[src/rtl/bus_int_ack.sv]
// Interrupt acknowledge sequencer: grants the winning level at an instruction boundary,
// captures the device vector and hands a trap request to the CPU. Optional: INT_TIMEOUT_EN.
module bus_int_ack #(
    parameter int TIMEOUT = 16,
    parameter int TCW     = 5
) (
    input  logic       clk,
    input  logic       reset,
    input  logic       result,
    input  logic [7:0] winner,
    input  logic       cpu_int_ok,
    input  logic       int_ack,
    input  logic [8:0] int_vector,
    input  logic       trap_ack,
    output logic [7:0] int_grant,
    output logic       trap_req,
    output logic [8:0] trap_vector,
    output logic [2:0] trap_ipl,
    output logic       busy,
    output logic       timeout_err
);

    typedef enum logic [1:0] {IDLE = 2'd0, GRANT = 2'd1, PRESENT = 2'd2} state_t;

    state_t     state_r, state_s;
    logic [7:0] grant_r, grant_s;
    logic       req_r, req_s;
    logic [8:0] vec_r, vec_s;
    logic [2:0] ipl_r, ipl_s;
    logic       busy_r, busy_s;
    logic       terr_r, terr_s;
    logic       start_s;
    logic       tmo_s;
    logic       unused_vec_s;

    // Binary index of the highest set bit of the one-hot winner.
    function automatic logic [2:0] enc_level(input logic [7:0] w);
        logic [2:0] lvl;
        lvl = 3'd0;
        for (int i = 0; i < 8; i++) begin
            if (w[i]) begin
                lvl = 3'(i);
            end else begin
                lvl = lvl;
            end
        end
        return lvl;
    endfunction

    assign unused_vec_s = ^int_vector[1:0];

    // Grant qualification sampled only in IDLE.
    always_comb begin
        start_s = result && cpu_int_ok && (winner != 8'h00);
    end

`ifdef INT_TIMEOUT_EN
    logic [TCW-1:0] cnt_r, cnt_s;

    // Release fires on the GRANT cycle where the counter would reach TIMEOUT; an ack wins.
    always_comb begin
        tmo_s = (state_r == GRANT) && !int_ack && (cnt_r == TCW'(TIMEOUT - 1));
    end

    // Counter next value: count unanswered GRANT cycles, clear otherwise.
    always_comb begin
        if ((state_r == GRANT) && !int_ack && !tmo_s) begin
            cnt_s = cnt_r + TCW'(1);
        end else begin
            cnt_s = {TCW{1'b0}};
        end
    end

    // Timeout counter register.
    always_ff @(posedge clk or posedge reset) begin
        if (reset) begin
            cnt_r <= {TCW{1'b0}};
        end else begin
            cnt_r <= cnt_s;
        end
    end
`else
    logic [31:0] unused_cfg_s;
    assign unused_cfg_s = 32'(TIMEOUT) ^ 32'(TCW);

    // Without the timeout feature a grant is held until the device answers.
    always_comb begin
        tmo_s = 1'b0;
    end
`endif

    // State and output registers.
    always_ff @(posedge clk or posedge reset) begin
        if (reset) begin
            state_r <= IDLE;
            grant_r <= 8'h00;
            req_r   <= 1'b0;
            vec_r   <= 9'd0;
            ipl_r   <= 3'd0;
            busy_r  <= 1'b0;
            terr_r  <= 1'b0;
        end else begin
            state_r <= state_s;
            grant_r <= grant_s;
            req_r   <= req_s;
            vec_r   <= vec_s;
            ipl_r   <= ipl_s;
            busy_r  <= busy_s;
            terr_r  <= terr_s;
        end
    end

    // Next-state logic; PRESENT always returns through IDLE.
    always_comb begin
        state_s = state_r;
        case (state_r)
            IDLE:    if (start_s)  state_s = GRANT;   else state_s = IDLE;
            GRANT:   if (int_ack)  state_s = PRESENT;
                     else if (tmo_s) state_s = IDLE;
                     else state_s = GRANT;
            PRESENT: if (trap_ack) state_s = IDLE;    else state_s = PRESENT;
            default: state_s = IDLE;
        endcase
    end

    // Next values of the registered outputs.
    always_comb begin
        grant_s = grant_r;
        req_s   = req_r;
        vec_s   = vec_r;
        ipl_s   = ipl_r;
        terr_s  = 1'b0;
        busy_s  = (state_s != IDLE);
        case (state_r)
            IDLE: begin
                if (start_s) begin
                    grant_s = winner;
                    ipl_s   = enc_level(winner);
                end else begin
                    grant_s = grant_r;
                end
            end
            GRANT: begin
                if (int_ack) begin
                    vec_s   = {int_vector[8:2], 2'b00};
                    grant_s = 8'h00;
                    req_s   = 1'b1;
                end else if (tmo_s) begin
                    grant_s = 8'h00;
                    terr_s  = 1'b1;
                end else begin
                    grant_s = grant_r;
                end
            end
            PRESENT: begin
                if (trap_ack) begin
                    req_s = 1'b0;
                end else begin
                    req_s = 1'b1;
                end
            end
            default: begin
                grant_s = 8'h00;
                req_s   = 1'b0;
                vec_s   = 9'd0;
                ipl_s   = 3'd0;
            end
        endcase
    end

    assign int_grant   = grant_r;
    assign trap_req    = req_r;
    assign trap_vector = vec_r;
    assign trap_ipl    = ipl_r;
    assign busy        = busy_r;
    assign timeout_err = terr_r;

endmodule

[config.mk]
export PLATFORM = asap7
export DESIGN_NAME = bus_int_ack
export DESIGN_NICKNAME = d
export VERILOG_FILES = /design/src/rtl/bus_int_ack.sv
export SDC_FILE = /design/constraint.sdc
export NUM_CORES = 1
export LEC_CHECK = 0
export BUFFER_PORTS_ARGS = -buffer_cell BUFx3_ASAP7_75t_R
export CORE_MARGIN = 1.5
export CORE_UTILIZATION = 40
export CORNER = BC
export CTS_BUF_LIST = BUFx2_ASAP7_75t_R BUFx4_ASAP7_75t_R BUFx8_ASAP7_75t_R
export DETAILED_ROUTE_END_ITERATION = 7
export PLACE_DENSITY = 0.67
export SLEW_MARGIN = 25
export SYNTH_ARGS = -nofsm -noshare
export SYNTH_HDL_FRONTEND = slang
export SYNTH_SLANG_ARGS = --single-unit
[constraint.sdc]
# times in ps, capacitances in fF
create_clock -name clk -period 175 [get_ports clk]
set_input_delay 35 -clock clk [delete_from_list [all_inputs] [get_ports clk]]
set_output_delay 35 -clock clk [all_outputs]
set_load 1 [all_outputs]
=== After elaboration in Yosys (flattened, before gate mapping) ===
Cells that the tools add are included.

* Register bits after elaboration: 24
* Bits of input ports: 23
* Output and inout bits: 23
* Word-level logic and storage cells: 46

* Eq/ne operators: 4
* Mux-type cells: 21
* Bitwise gates (word level): 4
* Reductions and logical operators: 11

{| class="wikitable"
|+ Operators by type and width
! operator !! count
|-
| one-hot mux 8 bit (3 select lines) || 1
|-
| two-way mux 3 bit || 7
|-
| one-hot mux 9 bit (2 select lines) || 1
|-
| two-way mux 8 bit || 2
|-
| two-way mux 9 bit || 1
|-
| nonzero test 8 bit || 1
|-
| one-hot mux 2 bit (3 select lines) || 1
|-
| one-hot mux 3 bit (2 select lines) || 1
|-
| AND reduction 2 bit || 3
|-
| two-way mux 1 bit || 4
|-
| two-way mux 2 bit || 2
|-
| inequality test 2 bit, second input constant || 2
|-
| NOT 1 bit || 4
|-
| OR reduction 2 bit || 2
|-
| one-hot mux 1 bit (3 select lines) || 1
|-
| AND reduction 3 bit || 1
|-
| == test 2 x 1 -> 1 bit, second input constant || 1
|-
| == test 2 bit, second input constant || 1
|-
| logical AND 1 bit || 2
|-
| zero test 2 bit || 1
|-
| nonzero test 2 bit || 1
|}

=== Logic depth before layout (Yosys ltp) ===
Gate-level depths: netlist (run 1).

* Depth after elaboration: 9
* Gate-level depth with buffers: 5
* Depth with buffers taken out: 4

=== Worst setup path before layout (run 1) ===
OpenSTA, ideal clock, no wires.

* Path type: input-to-reg
* From: input port winner[7]
* To: register grant_r[0] (netlist: int_grant[0])
* Data arrival time: 147.1 ps
* Required time: 169.3 ps
* Path slack: 22.2 ps
* Cell stages on the path: 5
* Path buffers: 1
* Path through: OR4x2 -> OA211x2 -> AND2x4 -> BUFx6f -> AO32x1

* Cells in the longest elaborated chain, start to end: 4

{| class="wikitable"
|+ Ends and longest elaborated chain
! item !! RTL line !! text
|-
| start, declared || 10 || <nowiki>input logic [7:0] winner,</nowiki>
|-
| nonzero test 8 bit || 54 || <nowiki>start_s = result && cpu_int_ok && (winner != 8'h00);</nowiki>
|-
| logical AND 1 bit || 54 ||
|-
| inequality test 2 bit (no line) || -- ||
|-
| AND reduction 3 bit (no line) || -- ||
|-
| end signal, assigned || 104 || <nowiki>grant_r <= grant_s;</nowiki>
|-
| end, declared || 26 || <nowiki>logic [7:0] grant_r, grant_s;</nowiki>
|}

No other way between the ends.
A chain may end at the register's enable or synchronous reset.

=== Final worst setup path (run 1) ===
* From: register state_r[0]
* To: register ipl_r[2] (netlist: trap_ipl[2])

* Cells in the longest elaborated chain, start to end: 4
* Elaborated cells between the ends (all ways): 8
* Those cells by class: eq/ne (3); mux (1); bitwise (1); reduce/logical (3)

{| class="wikitable"
|+ Ends and longest elaborated chain
! item !! RTL line !! text
|-
| start, declared || 25 || <nowiki>state_t state_r, state_s;</nowiki>
|-
| start signal, assigned || 103 || <nowiki>state_r <= state_s;</nowiki>
|-
| == test 2 bit or == test 2 x 1 -> 1 bit (tied branches) || 134 || <nowiki>case (state_r)</nowiki>
|-
| OR reduction 2 bit (no line) || -- ||
|-
| NOT 1 bit (no line) || -- ||
|-
| AND reduction 2 bit (no line) || -- ||
|-
| end signal, assigned || 107 || <nowiki>ipl_r <= ipl_s;</nowiki>
|-
| end, declared || 29 || <nowiki>logic [2:0] ipl_r, ipl_s;</nowiki>
|}

Several ways; a longest one is shown, not always the timed one.

==> results of run 1 <==
-- stage by stage --
step / power, uW / hold WS, ps / instance area, um^2 / utilization, % / worst slack [ps]
after global placement: 621 / 46.7 / 21.4 / 57.9 / 12.5
after CTS: 732 / 7.92 / 21.8 / 59.0 / 21.7
final: 724 / 8.84 / 21.8 / 59.0 / 21.4
after floorplan: 484 / 37.0 / 16.8 / - / 22.2
after global routing: 753 / 6.42 / 21.8 / 59.0 / 17.0
after detailed placement: 627 / 46.9 / 21.4 / 57.9 / 11.2
-- power groups by stage --
stage               Combinational (uW)  Sequential, uW  Clock [uW]
CTS                                326             296         109
detailed placement                 325             302           0
finish                             322             296         107
floorplan                          187             297           0
global placement                   320             301           0
global route                       340             299         114
-- final timing paths --
kind	end	slack, ps	depth (start not counted)
worst max-delay path	trap_ipl[2]$_DFFE_PP0P_	21	4
worst min-delay path	int_grant[0]$_DFFE_PP0P_	9	2
worst max register to register	trap_ipl[2]$_DFFE_PP0P_	21	4
worst min register to register	trap_vector[6]$_DFFE_PP0P_	48	2
max in group asynchronous	trap_ipl[1]$_DFFE_PP0P_	126	2
min in group asynchronous	trap_vector[5]$_DFFE_PP0P_	27	2
-- cells by family (layout without fill, tap and decap cells) --
group,Yosys count,after routing,share of synthesized area (%)
AO/OA/AOI/OAI,38,38,27.3
other,2,25,0.556
flip-flops,22,22,53.0
AND/OR/NAND/NOR,14,14,8.98
buffers and inverters,31,73,10.2
-- metal layers --
layer	share of wire, %	vias up	global-route usage [%]
M1	-	475	-
M2	37	673	10.6
M3	46	83	9.56
M4	8.0	32	2.16
M5	9.1	0	3.06
M6	0	0	0
M7	0	-	0
-- critical path: stages (launching register included) --
cell and delay (ps):
DFFASRHQNx1 66, AND4x1 31, OAI21x1 11, OA211x2 28
AO21x1 16
-- sequential cells by signal (all words and copies together) (netlist names) --
| name | count |
|---|---|
| trap_req | 1 |
| trap_ipl | 3 |
| busy | 1 |
| trap_vector | 7 |
| int_grant | 8 |
| state_r | 2 |
-- Yosys cell counts --
| cell | n | area [um^2] |
|---|---|---|
| INVx1 | 25 | 1.09 |
| DFFASRHQNx1 | 22 | 8.34 |
| AO21x1 | 10 | 0.875 |
| AO22x1 | 10 | 1.31 |
| AO32x1 | 9 | 1.05 |
| BUFx2 | 5 | 0.365 |
| OA211x2 | 5 | 0.583 |
| AND2x2 | 4 | 0.350 |
| NOR2x1 | 2 | 0.175 |
| OAI21x1 | 2 | 0.233 |
| OR3x1 | 2 | 0.175 |
| AND2x4 | 1 | 0.146 |
| AND3x1 | 1 | 0.0875 |
| AND4x1 | 1 | 0.102 |
| AO221x1 | 1 | 0.146 |
| BUFx6f | 1 | 0.146 |
| NOR3x1 | 1 | 0.160 |
| OA21x2 | 1 | 0.102 |
| OR4x1 | 1 | 0.102 |
| OR4x2 | 1 | 0.117 |
| TIEHIx1 | 1 | 0.0437 |
| TIELOx1 | 1 | 0.0437 |
-- layout make-up --
cell class              count  area, um^2  area share [%]
clock buffers               4       0.394            1.81
tie cells                  25        1.09            5.02
well taps                  44        1.28            5.89
repair buffers             44        3.85            17.7
multi-input cells          52        5.72            26.3
flip-flops and latches     22        8.34            38.3
inverters                  25        1.09            5.02
==> metrics.md, run 1 <==
| Metric | Value |
|---|---|
| Reg clk slew, reported paths | `roughly 27 ps` |
| Hold-fix buffers, CTS | `0` |
| Cells after Synth | `between 100 and 150` |
| DRT M2 WL | `130 um` |
| Min-delay src | `winner[0]` |
| Maximum vdd drop | `around 8300 uV` |
| Initial core utilization | `a little over two fifths` |
| Vias in the first global route | `between 1000 and 1500` |
| Clk network pwr share | `about 15%` |
| Layout net count | `approximately 200` |
| Internal | `between 500 and 600 uW` |
| Total negative slack | `0 ps` |
| Synthesized flop and latch total | `22` |
| Worst-path maximum fanout | `11` |
| Max_slew headroom | `about three fifths` |
| Final wirelength | `352 um` |
| Combinational Power Share | `between 40 and 50%` |
| Slew Viols, Final | `0` |
| Max Fclk | `between 6 and 7 GHz` |
| Worst-Skew Late Latency | `34 ps` |
| Worst Setup Start Kind | `register` |
| Top-level port count | `46` |
| DR pass1 iterations | `2` |
| Period utilization | `between 80 and 90%` |
| Slew at the pin closest to its max-slew limit | `roughly 130 ps` |
| Clock Skew | `slightly above 2 ps` |
| GP Congestion | `0.509` |
| Setup bufs post-CTS | `0` |
| Fin crit period | `around 150 ps` |
| Via Count | `1263` |
| Core footprint | `36.9 um^2` |
| DR iter-0 viols | `25` |
| Max_cap viols | `0` |
| Ant. Diodes | `0` |
| Largest net degree at the start of global routing | `23` |
| Switching Fraction | `30.6%` |
| Syn-to-layout area delta | `38.2%` |
| DP Wirelength | `between 200 and 300 um` |
| Final setup viols | `0` |
| Die Span X | `between 9 and 10 um` |
| TritonCTS clock tree | `built` |
| Status | `finished, final reports clean` |
| Reg2reg start | `state_r[0]$_DFF_PP0_` |
| First-pass GRT wire length | `about 580 um` |
| # rows | `22` |
| Synth Warn # | `1` |
| Sequential power share | `40.9%` |
| Synth Cell Area | `15.7 um^2` |
| Sequential share of the synthesized area | `a little over half` |
| Total grt overflow | `0` |
| Sw power | `around 220 uW` |
| Final ANT Viol Nets | `0` |
| Unique masters post-synth | `22` |
| Die Area | `roughly 86 um^2` |
| Crit path kind | `reg -> reg` |
| Die Span Y | `just over 9 um` |
| Hold Crit Class | `in -> reg` |
| Final cell count without fillers | `216` |
| Post-Syn Area per Cell | `about 0.15 um^2` |
| Critical Path AT | `187 ps` |
| PwrDens | `~33000 nW/um^2` |
| Worst EP required | `209 ps` |
| Placed cells | `212` |
| Post-cts sizing count | `0` |
| Layout fillers | `roughly 220` |
| P_leak | `between 0.009 and 0.01 uW` |
| Clock tree buffer depth | `2` |
| WL M4 | `approximately 28 um` |
| Worst Setup SP | `state_r[0]$_DFF_PP0_` |
| Proportion of layout cells with a drive suffix above 1 | `between 30% and 40%` |
| Commonest non-fill, non-tap cell in the layout | `BUFx3` |
| Routed len/inst | `about 1.6 um` |
| DRC | `0` |
| Worst setup EP type | `register` |
| Final hold violation count | `0` |
| Clock sink count | `22` |
| Root Driver | `BUFx2` |
| Num CTS Buffers | `3` |
| Total Routing Usage GR | `between 5 and 6%` |
| Via density | `5.85` |
| Most frequent cells in the layout | `BUFx3, INVx1, DFFASRHQNx1, TIEHIx1` |
| M3 WL | `between 150 and 200 um` |
| Port buffer count | `40` |
| Unrepaired setup endpoints after global routing | `no` |
| H-tree depth | `1` |
(Power assumes the default switching activity.)
==> run 2, diff against run 1 <==
RECOVER_POWER = 25   (was default)
==> metrics.md, run 2 (synthesized netlist as in run 1, its figures left out) <==
| Metric | Value |
|---|---|
| R2r setup slk | `21 ps (about the same)` |
| Core footprint | `36.9 um^2 (unchanged)` |
| WL M4 | `28 um (unchanged)` |
| Num CTS Buffers | `3 (unchanged)` |
| Total Routing Usage GR | `5.14% (unchanged)` |
| Worst EP required | `209 ps (about the same)` |
| TritonCTS clock tree | `built (unchanged)` |
| Final cell count without fillers | `216 (unchanged)` |
| DRC | `0 (unchanged)` |
| Reg2reg start | `state_r[0]$_DFF_PP0_ (unchanged)` |
| Largest net degree at the start of global routing | `23 (unchanged)` |
| Status | `finished, final reports clean (unchanged)` |
| Ant. Diodes | `0 (unchanged)` |
| Final hold violation count | `0 (unchanged)` |
| Highest routed layer | `M5 (unchanged)` |
| Slew Viols, Final | `0 (unchanged)` |
| DP Wirelength | `284 um (unchanged)` |
| Clock sink count | `22 (unchanged)` |
| P_leak | `0.00948 uW (was 0.00950 uW)` |
| Worst setup EP type | `register (unchanged)` |
| PwrDens | `33300 nW/um^2 (about the same)` |
| GP Congestion | `0.509 (unchanged)` |
| DR pass1 iterations | `2 (unchanged)` |
| Setup bufs post-CTS | `0 (unchanged)` |
| Max reg flops | `8 (unchanged)` |
| Setup WS pre-CTS | `11.2 ps (unchanged)` |
| Routed len/inst | `1.63 um (unchanged)` |
| Via density | `5.85 (unchanged)` |
| Max_cap viols | `0 (unchanged)` |
| Placed cells | `212 (unchanged)` |
| Hold-fix buffers, CTS | `0 (unchanged)` |
| Die Span Y | `9.27 um (unchanged)` |
| Critical Path AT | `187 ps (about the same)` |
| Period utilization | `87.8% (about the same)` |
| Fin crit period | `154 ps (about the same)` |
| Initial core utilization | `42.7% (unchanged)` |
| Commonest non-fill, non-tap cell in the layout | `BUFx3 (unchanged)` |
| Die Area | `86.0 um^2 (unchanged)` |
| Port buffer count | `40 (unchanged)` |
| Worst-Skew Late Latency | `34 ps (about the same)` |
| H-tree depth | `1 (unchanged)` |
| Worst Setup Start Kind | `register (unchanged)` |
| Vias in the first global route | `1195 (unchanged)` |
| DR iter-0 viols | `25 (unchanged)` |
| Via Count | `1263 (unchanged)` |
| Max_slew headroom | `58.4% (about the same)` |
| Crit path kind | `reg -> reg (unchanged)` |
| Min-delay src | `winner[0] (unchanged)` |
| Layout net count | `196 (unchanged)` |
| Die Span X | `9.27 um (unchanged)` |
| Root Driver | `BUFx2 (unchanged)` |
| Hold Crit Class | `in -> reg (unchanged)` |
| Total grt overflow | `0 (unchanged)` |
| Proportion of layout cells with a drive suffix above 1 | `34.9% (unchanged)` |
| Top-level port count | `46 (unchanged)` |
| DRT M2 WL | `130 um (unchanged)` |
| First-pass GRT wire length | `575 um (unchanged)` |
| Worst-path maximum fanout | `11 (unchanged)` |
| Slew at the pin closest to its max-slew limit | `133 ps (about the same)` |
| PnR worst setup slack | `21.4 ps (about the same)` |
| Worst Setup SP | `state_r[0]$_DFF_PP0_ (unchanged)` |
| Max Fclk | `6.51 GHz (about the same)` |
| # rows | `22 (unchanged)` |
| Final wirelength | `352 um (unchanged)` |
| Most frequent cells in the layout | `BUFx3, INVx1, DFFASRHQNx1, TIEHIx1 (unchanged)` |
| Clock tree buffer depth | `2 (unchanged)` |
| Clock Skew | `2.03 ps (about the same)` |
| Final ANT Viol Nets | `0 (unchanged)` |
| M3 WL | `161 um (unchanged)` |
| Fin util | `59.0% (about the same)` |
| Syn-to-layout area delta | `38.2% (about the same)` |
| Post-cts sizing count | `0 (unchanged)` |
| Unrepaired setup endpoints after global routing | `no (unchanged)` |
| Reg clk slew, reported paths | `27 ps (about the same)` |
| Final setup viols | `0 (unchanged)` |
| Total negative slack | `0 ps (unchanged)` |
| Maximum vdd drop | `8250 uV (about the same)` |
## run 2: worst paths after layout
path	endpoint	cells after the start
max	trap_ipl[2]$_DFFE_PP0P_	4
min	int_grant[0]$_DFFE_PP0P_	2
max reg2reg	trap_ipl[2]$_DFFE_PP0P_	4
min reg2reg	trap_vector[6]$_DFFE_PP0P_	2
max in group asynchronous	trap_ipl[1]$_DFFE_PP0P_	2
min in group asynchronous	trap_vector[5]$_DFFE_PP0P_	2
## run 2: cell type report
| cell class | count | area [um^2] |
|---|---|---|
| multi-input combinational | 52 | 5.72 |
| clock buffer | 4 | 0.394 |
| fill | 218 | 15.1 |
| tap | 44 | 1.28 |
| tie | 25 | 1.09 |
| sequential | 22 | 8.34 |
| inverter | 25 | 1.09 |
| timing repair buffer | 44 | 3.83 |
## run 2: critical path, cell delays in order, from the launching register on
cell         delay (ps)
DFFASRHQNx1          66
AND4x1               31
OAI21x1              11
OA211x2              28
AO21x1               16
## run 2: routing by layer
metal  vias to the layer above  global-route usage, %
M7                           -                      0
M6                           0                      0
M5                           0                   3.06
M4                          32                   2.16
M3                          83                   9.56
M2                         673                   10.6
M1                         475                      -
## run 2: stage by stage
step	instance area (um^2)	total power (uW)	hold slack (ps)
after floorplan	16.8	484	37.0
after global placement	21.4	621	46.7
after detailed placement	21.4	627	46.9
after CTS	21.8	732	7.92
after global routing	21.8	753	6.42
final	21.8	724	8.84
## run 2: where the power goes
group	leakage (uW)	internal, uW	switching, uW
registers	0.00251	269	27.4
logic	0.00668	185	137
clock network	0.000283	49.1	57.4
total	0.00948	503	221
